===== config.mk =====
export PLATFORM = asap7
export DESIGN_NAME = cache_rd_arbiter
export DESIGN_NICKNAME = d
export VERILOG_FILES = /design/src/rtl/cache_rd_arbiter.sv
export SDC_FILE = /design/constraint.sdc
export NUM_CORES = 1
export LEC_CHECK = 0
export BUFFER_PORTS_ARGS = -buffer_cell BUFx2_ASAP7_75t_R
export CAP_MARGIN = 20
export CORE_UTILIZATION = 30
export CORNER = TC
export DETAILED_ROUTE_END_ITERATION = 16
export GPL_TIMING_DRIVEN = 0
export MAX_ROUTING_LAYER = M5
export PLACE_DENSITY = 0.62
export SLEW_MARGIN = 20
export SYNTH_ARGS = -nofsm -noshare
export SYNTH_HDL_FRONTEND = slang
export SYNTH_SLANG_ARGS = --single-unit

===== constraint.sdc =====
# times in ps, capacitances in fF
create_clock -name clk -period 300 [get_ports clk]
set_input_delay 60 -clock clk [delete_from_list [all_inputs] [get_ports clk]]
set_output_delay 60 -clock clk [all_outputs]
set_load 2 [all_outputs]

===== src/rtl/cache_rd_arbiter.sv =====
// Round-robin arbiter sharing one AXI read channel between the icache and dcache.
// Each granted refill is a 4-beat INCR burst assembled into a 128-bit line.
module cache_rd_arbiter #(
    parameter logic [3:0] ICACHE_ID = 4'd0,
    parameter logic [3:0] DCACHE_ID = 4'd1
) (
    input  logic         clk,
    input  logic         rst,
    input  logic [3:0]   icache_ren,
    input  logic [31:0]  icache_raddr,
    input  logic         icache_flush,
    output logic         icache_rrdy,
    output logic         icache_rvalid,
    output logic [127:0] icache_rdata,
    input  logic [3:0]   dcache_ren,
    input  logic [31:0]  dcache_raddr,
    output logic         dcache_rrdy,
    output logic         dcache_rvalid,
    output logic [127:0] dcache_rdata,
    output logic         arvalid,
    input  logic         arready,
    output logic [31:0]  araddr,
    output logic [3:0]   arid,
    output logic [7:0]   arlen,
    output logic [2:0]   arsize,
    output logic [1:0]   arburst,
    input  logic         rvalid,
    output logic         rready,
    input  logic [31:0]  rdata,
    input  logic [1:0]   rresp,
    input  logic         rlast,
    output logic         bus_err
);

    typedef enum logic [1:0] {S_IDLE, S_AR, S_R, S_DONE} state_t;
    typedef enum logic {GNT_I, GNT_D} grant_t;

    state_t       state;
    grant_t       grant;
    grant_t       last_grant;
    logic         i_pend;
    logic         d_pend;
    logic         kill;
    logic [1:0]   beat;
    logic [27:0]  i_line_addr;
    logic [27:0]  d_line_addr;
    logic [127:0] line;
    logic [127:0] i_rdata_q;
    logic [127:0] d_rdata_q;

    logic i_req;
    logic win_i;
    logic win_d;
    logic i_capture;
    logic d_capture;
    logic i_deliver;
    logic d_deliver;
    logic unused_addr_bits;

    assign unused_addr_bits = ^{icache_raddr[3:0], dcache_raddr[3:0]};

    assign arlen   = 8'd3;
    assign arsize  = 3'b010;
    assign arburst = 2'b01;
    assign arid    = (grant == GNT_D) ? DCACHE_ID : ICACHE_ID;

    // A flush in the same cycle hides a pending icache request from arbitration.
    always_comb begin
        icache_rrdy   = !i_pend && !(state != S_IDLE && grant == GNT_I);
        dcache_rrdy   = !d_pend && !(state != S_IDLE && grant == GNT_D);
        i_capture     = (icache_ren != 4'd0) && icache_rrdy && !icache_flush;
        d_capture     = (dcache_ren != 4'd0) && dcache_rrdy;
        i_req         = i_pend && !icache_flush;
        win_d         = (state == S_IDLE) && d_pend && (!i_req || last_grant == GNT_I);
        win_i         = (state == S_IDLE) && i_req && !win_d;
        i_deliver     = (state == S_DONE) && (grant == GNT_I) && !kill && !icache_flush;
        d_deliver     = (state == S_DONE) && (grant == GNT_D);
        icache_rvalid = i_deliver;
        dcache_rvalid = d_deliver;
        icache_rdata  = i_deliver ? line : i_rdata_q;
        dcache_rdata  = d_deliver ? line : d_rdata_q;
    end

    always_ff @(posedge clk or negedge rst) begin
        if (!rst) begin
            i_pend      <= 1'b0;
            d_pend      <= 1'b0;
            i_line_addr <= 28'd0;
            d_line_addr <= 28'd0;
        end else begin
            if (i_capture) begin
                i_pend      <= 1'b1;
                i_line_addr <= icache_raddr[31:4];
            end else if (icache_flush || win_i) begin
                i_pend <= 1'b0;
            end
            if (d_capture) begin
                d_pend      <= 1'b1;
                d_line_addr <= dcache_raddr[31:4];
            end else if (win_d) begin
                d_pend <= 1'b0;
            end
        end
    end

    // The DONE branch clears kill after any flush-driven set earlier in this block.
    always_ff @(posedge clk or negedge rst) begin
        if (!rst) begin
            state      <= S_IDLE;
            grant      <= GNT_I;
            last_grant <= GNT_I;
            kill       <= 1'b0;
            beat       <= 2'd0;
            line       <= 128'd0;
            i_rdata_q  <= 128'd0;
            d_rdata_q  <= 128'd0;
            arvalid    <= 1'b0;
            araddr     <= 32'd0;
            rready     <= 1'b0;
            bus_err    <= 1'b0;
        end else begin
            if (icache_flush && grant == GNT_I && state != S_IDLE)
                kill <= 1'b1;
            if (i_deliver)
                i_rdata_q <= line;
            if (d_deliver)
                d_rdata_q <= line;
            case (state)
                S_IDLE: begin
                    if (win_d) begin
                        grant      <= GNT_D;
                        last_grant <= GNT_D;
                        araddr     <= {d_line_addr, 4'b0000};
                        arvalid    <= 1'b1;
                        state      <= S_AR;
                    end else if (win_i) begin
                        grant      <= GNT_I;
                        last_grant <= GNT_I;
                        araddr     <= {i_line_addr, 4'b0000};
                        arvalid    <= 1'b1;
                        state      <= S_AR;
                    end
                end
                S_AR: begin
                    if (arready) begin
                        arvalid <= 1'b0;
                        rready  <= 1'b1;
                        beat    <= 2'd0;
                        state   <= S_R;
                    end
                end
                S_R: begin
                    if (rvalid) begin
                        line[{beat, 5'd0} +: 32] <= rdata;
                        if (rresp != 2'b00 || rlast != (beat == 2'd3))
                            bus_err <= 1'b1;
                        beat <= beat + 2'd1;
                        if (beat == 2'd3) begin
                            rready <= 1'b0;
                            state  <= S_DONE;
                        end
                    end
                end
                S_DONE: begin
                    kill  <= 1'b0;
                    state <= S_IDLE;
                end
                default: state <= S_IDLE;
            endcase
        end
    end

endmodule


==> run metrics, run 1 <==
multi-input logic area=104 um^2; Fin. Hold Viols=0; Mapped Area=297 um^2; Critical Path Max Stage Delay=68 ps; routed wire length=9.19 mm; proportion of layout cells with a drive suffix above 1=between 30% and 40%; total power=9.10 mW; Slowest-stage cell, CP=DFFASRHQNx1; CP startpoint kind=register; Reg clk slew, reported paths=18 ps; routed length per instance=between 2 and 3 um; Cell Chain, Critical Path=OR2x2 > OR4x2 > INVx4 > BUFx12f > BUFx12f > AND2x2 > AOI21x1 > BUFx3; yosys warns=1; WP buf/inv=4; Compound-Gate Fraction of Synth Area=18.6%; LEAKAGE=386 nW; xor/xnor cell area share of the yosys netlist=0.0540%; WL M4=1.12 mm; Seq cells post-synth=479; fillers=4701; RD Place Congestion=between 0.6 and 0.7; Worst Reg-to-Reg Cells=10; most frequent CP cell=BUFx12f; actual slew at the worst max-slew pin=170 ps; global-route wire length before repair=12.8 mm; CP Class=register to output port; f_max=about 2200 MHz; Synth top cells by count=DFFASRHQNx1 (479), AOI21x1 (255), AO21x1 (183); drt pass-1 iters=4; family with the most delay on the worst path=simple AND/OR/NAND/NOR gates; critical path arrival=between 300 and 400 ps; Area Overhead vs Synth=41.9%; Hold WC Path Type=input port to register; fin worst setup slack=-160 ps; vias per cell=around 7; M3 WL=approximately 4.5 mm; TritonCTS clock tree=built; Num CTS Buffers=28; Die Width=33.5 um; post-synthesis sequential area ratio=between 60% and 70%; DRT antenna net count=0; final setup fails=331; Core ar.=983 um^2; Max Slew Vio Count=0; DRT M2 WL=between 3 and 4 mm; WHS Path Cells=3; diode count=0; PortBufs=395; PwrDens=21600 nW/um^2; largest family of logic cells by synthesized area=compound AO/OA/AOI/OAI gates; fin crit share=153%; min Tclk post-route=460 ps; largest net degree at the start of global routing=82; cell with the most instances after synthesis=DFFASRHQNx1; asr flop ratio synth=100%; Critical Path RT=240 ps; Synth top area share=61.2%; DPL Wire Length=6.51 mm; Synth area leader=DFFASRHQNx1; Initial Utilization=roughly 30%; # Max-Cap Violations=0; Max VDD drop=~0.0083 V; Clk Latency, worst-skew pair=approximately 110 ps; Overflow after GRT=0; main flop type after synthesis=DFFASRHQNx1; standard-cell rows=116; Util after Layout=42.9%; storage element area=182 um^2; Rel. slew slack=between 40% and 50%; htree depth=1; post-layout instance count excluding filler cells=3289; Root Driver=BUFx8; DRC errors left=0; Clock Tree Buf Depth=3; drt first-iter violations=512; IO Count=424; via count=22422; Synth cell types=31; nets=~3100; die height=33.5 um; Area contributors post-synth=DFFASRHQNx1 (61%), AOI21x1 (10%), AO21x1 (5.4%); failing checks=setup timing; element type at the critical path end=output port; Clock Sinks=approximately 480; Synth Instances=1716; syn_area_per_cell=0.173 um^2; CP Max Fanout=10; Cells after DPL=2905; pre-CTS WS=-107 ps; Adder-Cell Fraction of Synth Area=0%; RSZ-0062 raised after global routing=yes; simple-gate share of the synthesized area=14.8%; Global Route Usage Sum=12.2%; critical path depth=8; vias in the first global route=19771; die area=between 1000 and 1500 um^2; worst clock skew=approximately 14 ps; Highest Signal Layer=M5; run status=finished with violations
## per-stage QoR
stage | hold slack [ps] | instance area, um^2 | TNS, ps
after global routing | 0.133 | 421 | -43785
after global placement | 54.7 | 356 | -338613
after detailed placement | 55.2 | 359 | -27699
after floorplan | 38.8 | 319 | -3373
after CTS | 0.112 | 402 | -37700
final | 4.38 | 421 | -38497
## final cells by class
class	instances	share of cell area (%)
plain buffers	140	4.70
well taps	291	2.01
multi-input cells	1014	24.8
flip-flops and latches	479	43.1
inverters	73	0.779
clock buffers	41	2.59
clock inverters	11	0.381
repair buffers	741	16.5
tie cells	499	5.18
## sequential cells by signal, summed over array words and instances, names as in the netlist, 2 cells and up
signal,flops
line,128
beat,2
i_line_addr,28
d_line_addr,28
i_rdata_q,128
d_rdata_q,128
state,2
araddr,28
## metal layers
layer  track usage, %  up-vias
M7                  -        -
M6                  -        0
M5               1.82        0
M4               3.47      290
M3               19.0     1577
M2               21.7    12859
M1                  -     7696
## worst register-to-register path, stage delays in order, from the launching register on
cell	delay, ps
DFFASRHQNx1	68
BUFx3	28
BUFx6f	17
OR3x2	45
BUFx3	29
BUFx6f	17
BUFx12f	21
BUFx12f	23
AOI21x1	15
BUFx3	20
BUFx3	16
## power breakdown
part | switching, mW | internal (mW)
Combinational | 2.00 | 2.07
Sequential | 0.518 | 3.01
Clock | 0.720 | 0.788
## path summary, 6_finish.rpt
kind	startpoint	end	slack (ps)
max in group asynchronous	rst	i_rdata_q[70]	24
worst max register to register	state[1]	d_rdata_q[57]	-21
min in group asynchronous	rst	d_line_addr[16]	11
worst max-delay path	state[1]	icache_rdata[105]	-160
worst min register to register	d_rdata_q[2]	d_rdata_q[2]	54
worst min-delay path	rdata[31]	line[63]	4
## cell families (layout without fill, tap and decap cells)
kind of cell,count (synthesis),count (layout)
other cells,2,499
xor+xnor,1,1
buf+inv,221,1006
flops,479,479
compound gates,517,517
simple gates,496,496
## layout by cell type, fill, tap and decap left out, drive strengths merged
master	netlist	final
NOR3	2	2
AND2	158	158
OAI22	28	28
XNOR2	1	1
AND3	157	157
AOI211	1	1
OA211	2	2
AOI21	255	255
OR2	4	4
TIELO	1	16
AND5	3	3
DFFASRHQN	479	479
OR5	1	1
BUF	148	922
OR3	4	4
INV	73	82
AO21	183	183
NOR2	125	125
OA21	44	44
NAND2	39	39
CKINVDC	0	2
OA22	1	1
TIEHI	1	483
OAI21	3	3
OR4	3	3
## timing repair
item | 4_1_cts | 5_1_grt
pin swaps | 16 | 25
gates resized for setup | 382 | 260
hold buffers | 159 | 11
setup endpoints to repair | 522 | 433
setup buffers | 70 | 86
cloned | 14 | 12
endpoints found under the hold margin | 239 | 11
No activity file was read; power rests on OpenSTA's default activity.
==> inputs of run 2 (changes only) <==
==> constraint.sdc (replaced) <==
# times in ps, capacitances in fF
create_clock -name clk -period 300 [get_ports clk]
set_input_delay 15 -clock clk [delete_from_list [all_inputs] [get_ports clk]]
set_output_delay 15 -clock clk [all_outputs]
set_load 2 [all_outputs]
==> run metrics, run 2 (synthesized netlist as in run 1, its figures left out) <==
global-route wire length before repair=13.5 mm; proportion of layout cells with a drive suffix above 1=~42%; PortBufs=~400; CP Class=register to output port; Psw=3.30 mW; IO Count=between 400 and 500; routed wire length=9.55 mm; Slowest-stage cell, CP=DFFASRHQNx1; RSZ-0062 raised after global routing=yes; Root Driver=BUFx8; via count=23402; standard-cell rows=116; RD Place Congestion=0.626; Hold WC Path Type=input port to register; f_max=2420 MHz; Core ar.=983 um^2; fin worst setup slack=-113 ps; htree depth=1; Reg clk slew, reported paths=around 19 ps; element type at the critical path end=output port; routed length per instance=2.73 um; Int Power=5.88 mW; DRT antenna net count=0; Max VDD drop=0.00971 V; die area=1120 um^2; WP buf/inv=4; drt pass-1 iters=4; critical path arrival=roughly 400 ps; top flop regs=d_rdata_q (128), i_rdata_q (128), line (128); most common cell after layout, fill and taps aside=BUFx2; worst clock skew=10.9 ps; Critical Path RT=285 ps; sequential power share=between 30% and 40%; Clock Tree Buf Depth=3; DRC errors left=0; largest net degree at the start of global routing=79; run status=finished with violations; Clock Sinks=479; min Tclk post-route=just over 400 ps; actual slew at the worst max-slew pin=207 ps; design area=432 um^2; diode count=0; Clk Latency, worst-skew pair=104 ps; Max Slew Vio Count=0; vias per cell=6.70; Rel. slew slack=35.2%; most frequent cells in the layout=BUFx2 (610), TIEHIx1 (483), DFFASRHQNx1 (479); LEAKAGE=388 nW; Critical Path Max Stage Delay=67 ps; die height=33.5 um; vias in the first global route=21099; # Max-Cap Violations=0; Initial Utilization=30.2%; Cell Chain, Critical Path=OR2x2 > OR4x2 > INVx3 > BUFx12f > BUFx6f > AND2x2 > AOI21x1 > BUFx3; Num CTS Buffers=29; failing checks=setup timing; combinational share of power=45.5%; total power=between 9 and 10 mW; TritonCTS clock tree=built; Fin. Hold Viols=0; pre-CTS WS=-60.9 ps; nets=3293; switch share=35.9%; CP Max Fanout=10; Global Route Usage Sum=~13%; Die Width=33.5 um; Clk pwr share=roughly 16%; drt first-iter violations=between 600 and 700; Overflow after GRT=0; DPL Wire Length=6.49 mm; CP startpoint kind=register; final setup fails=303; PwrDens=21200 nW/um^2; Area Overhead vs Synth=45.6%; family with the most delay on the worst path=simple AND/OR/NAND/NOR gates; fin crit share=138%; placed inst area=359 um^2
==> run 2: cell types whose count changed in the layout (fill, tap and decap cells not counted), moves of 14 or more <==
cell	previous run	this run
BUFx2	361	610
AND2x4	62	48
AND2x2	96	110
NAND2x1	17	35
BUFx3	387	350
NAND2x2	22	4
==> run 2: per-stage QoR <==
| stage | utilization (%) | cells | TNS [ps] | hold WS, ps |
|---|---|---|---|---|
| 4_1_cts | 42.8 | 3439 | -26632 | 0.216 |
| 3_5_place_dp | 36.5 | 2906 | -11953 | 20.9 |
| 2_1_floorplan | - | 2213 | 0 | -6.16 |
| 6_report | 44.0 | 3495 | -26420 | 6.73 |
| 5_1_grt | 44.0 | 3495 | -31702 | 4.43 |
| 3_3_place_gp | 36.2 | 2899 | -301719 | 39.6 |
==> run 2: worst min-delay path, cell delays in order <==
cell	delay, ps
BUFx2	15
BUFx2	17
BUFx2	17
BUFx2	17
BUFx2	24
AO21x1	23
==> run 2: timing repair <==
item                                    4_1_cts  5_1_grt
endpoints found under the hold margin       421        0
pin swaps                                    25       23
setup buffers                                53       59
cloned                                       16        8
resized for setup                           407      191
hold buffers                                411        0
endpoints found under the setup margin      518      424
==> run 2: area by class of cell <==
class / count / area [um^2]
inverter: 73 / 3.28
buffer: 142 / 19.2
clock buffer: 37 / 10.3
fill: 4536 / 551
sequential: 479 / 182
tie: 499 / 21.8
multi-input combinational: 1014 / 102
timing repair buffer: 943 / 82.8
clock inverter: 17 / 2.35
tap: 291 / 8.49
==> run 2: final timing paths <==
check / startpoint / cells after the start / endpoint / slack (ps)
setup reg to reg: state[1] / 9 / line[116] / -22
hold reg to reg: d_rdata_q[125] / 1 / d_rdata_q[125] / 54
min in group asynchronous: rst / 6 / i_line_addr[27] / 17
max in group asynchronous: rst / 9 / i_rdata_q[49] / 27
hold / removal: rdata[8] / 6 / line[72] / 7
setup / recovery: state[0] / 8 / icache_rdata[8] / -113
==> run 2: power by group through the flow <==
stage                     registers (mW)  logic, mW  clock network, mW
after floorplan                     3.47       2.17                  0
after global placement              3.59       3.21                  0
after detailed placement            3.55       3.25                  0
after CTS                           3.50       3.91               1.51
after global routing                3.55       4.36               1.56
final                               3.51       4.18               1.50
==> run 2: per-layer routing <==
metal,track usage [%],vias to the layer above,routed length (um)
M3,20.1,1736,4650
M1,-,8107,-
M2,23.2,13288,3480
M5,1.68,0,285
M6,-,0,0
M4,3.31,271,1130
M7,-,-,0
==> inputs of run 3 (changes only) <==
CTS_BUF_LIST = BUFx8_ASAP7_75t_R   (was default)
==> run metrics, run 3 (synthesized netlist as in run 1, its figures left out) <==
run status=finished with violations; failing checks=setup timing; min Tclk post-route=403 ps; reg-to-reg slack, setup=-33 ps; post-layout instance count excluding filler cells=3537; # Max-Cap Violations=0; fin worst setup slack=-103 ps; final setup fails=321; Slowest-stage cell, CP=DFFASRHQNx1; Clock Tree Buf Depth=3; die area=between 1000 and 1500 um^2; diode count=0; most frequent cells in the layout=BUFx2 (563), TIEHIx1 (483), DFFASRHQNx1 (479); Area Overhead vs Synth=47.4%; largest net degree at the start of global routing=between 70 and 80; global-route wire length before repair=13.5 mm; htree depth=2; Max Slew Vio Count=0; worst clock skew=7.32 ps; M3 WL=4.70 mm; Initial Utilization=a little under a third; RSZ-0062 raised after global routing=yes; standard-cell rows=approximately 120; placed inst area=359 um^2; Hold WC Path Type=input port to register; Util after Layout=44.5%; Critical Path Max Stage Delay=66 ps; Clk Latency, worst-skew pair=around 96 ps; vias per cell=roughly 6.7; most common cell after layout, fill and taps aside=BUFx2; Fin. Hold Viols=0; Num CTS Buffers=61; critical path arrival=388 ps; LEAKAGE=398 nW; WP buf/inv=4; Reg clk slew, reported paths=about 16 ps; actual slew at the worst max-slew pin=210 ps; WHS Path Cells=5; drt pass-1 iters=4; DRT antenna net count=0; Overflow after GRT=0; TritonCTS clock tree=built; routed length per instance=about 2.7 um; setup total negative slack=-24073 ps; RD Place Congestion=around 0.63; Rel. slew slack=34.3%; element type at the critical path end=output port; Max VDD drop=0.00745 V; worst hold endpoint=line[6]; vias in the first global route=21254; DRT M2 WL=3.52 mm; CP Class=register to output port; PortBufs=approximately 400; Die Width=33.5 um; Worst Reg-to-Reg Cells=11; total power=9.39 mW; Core ar.=983 um^2; proportion of layout cells with a drive suffix above 1=43.3%; CP Max Fanout=10; Critical Path RT=285 ps; drt first-iter violations=482; top flop regs=d_rdata_q (128), i_rdata_q (128), line (128); Cells after DPL=2906; Crit Reg-Reg Startpoint=state[0]; DPL Wire Length=around 6.5 mm; Global Route Usage Sum=13.0%; most frequent CP cell=BUFx12f; fin crit share=134%; family with the most delay on the worst path=simple AND/OR/NAND/NOR gates; via count=23640; die height=33.5 um; CP startpoint kind=register; Root Driver=BUFx8; FF-to-FF End=line[118]; Hold Startpoint=rdata[6]; f_max=about 2500 MHz; WL M4=1.19 mm; nets=3306; routed wire length=around 9.7 mm; PwrDens=21500 nW/um^2; IO Count=424; DRC errors left=0; Clock Sinks=479; design area=438 um^2; Cell Chain, Critical Path=OR2x2 > OR4x2 > INVx3 > BUFx12f > BUFx12f > AND2x2 > AOI21x1 > BUFx3; pre-CTS WS=-60.9 ps; Hold WS=6.55 ps
==> run 3: final cells by class <==
type | count | area [um^2]
Clock buffer | 77 | 13.5
Sequential cell | 479 | 182
Inverter | 73 | 3.30
Buffer | 140 | 19.9
Clock inverter | 38 | 2.23
Tie cell | 499 | 21.8
Timing Repair Buffer | 926 | 82.5
Tap cell | 291 | 8.49
Multi-Input combinational cell | 1014 | 104
Fill cell | 4612 | 545
==> run 3: worst max path at each step <==
| stage | depth (start not counted) | slack, ps | endpoint | start |
|---|---|---|---|---|
| 2_1_floorplan | 6 | 21 | i_rdata_q[117] | state[1] |
| 3_3_place_gp | 1 | -658 | i_rdata_q[82] | rst |
| 3_5_place_dp | 7 | -61 | dcache_rdata[108] | state[0] |
| 4_1_cts | 8 | -107 | icache_rdata[8] | state[0] |
| 5_1_grt | 8 | -119 | icache_rdata[38] | state[1] |
| 6_report | 8 | -103 | icache_rdata[91] | state[1] |
==> run 3: tightest hold or removal path, cell delays in order <==
cell and delay (ps):
BUFx2 15, BUFx2 17, BUFx2 19, BUFx2 25, AO21x1 24
==> run 3: what timing repair did <==
action | in CTS | in global routing
endpoints found under the hold margin | 421 | 0
resized for setup | 412 | 255
gates cloned | 15 | 16
setup endpoints to repair | 514 | 411
pin swaps | 23 | 39
hold buffers | 373 | 0
setup buffers | 64 | 66
==> run 3: power breakdown <==
| group | internal [mW] | switching [mW] |
|---|---|---|
| registers | 3.01 | 0.512 |
| clock network | 0.896 | 0.738 |
| logic | 2.16 | 2.07 |
| total | 6.07 | 3.33 |
==> run 3: layer usage <==
metal	track usage (%)	share of wire, %	up-vias
M7	-	0	-
M6	-	0	0
M5	2.15	3.3	0
M4	3.75	12	319
M3	19.9	48	1789
M2	23.2	36	13370
M1	-	-	8162
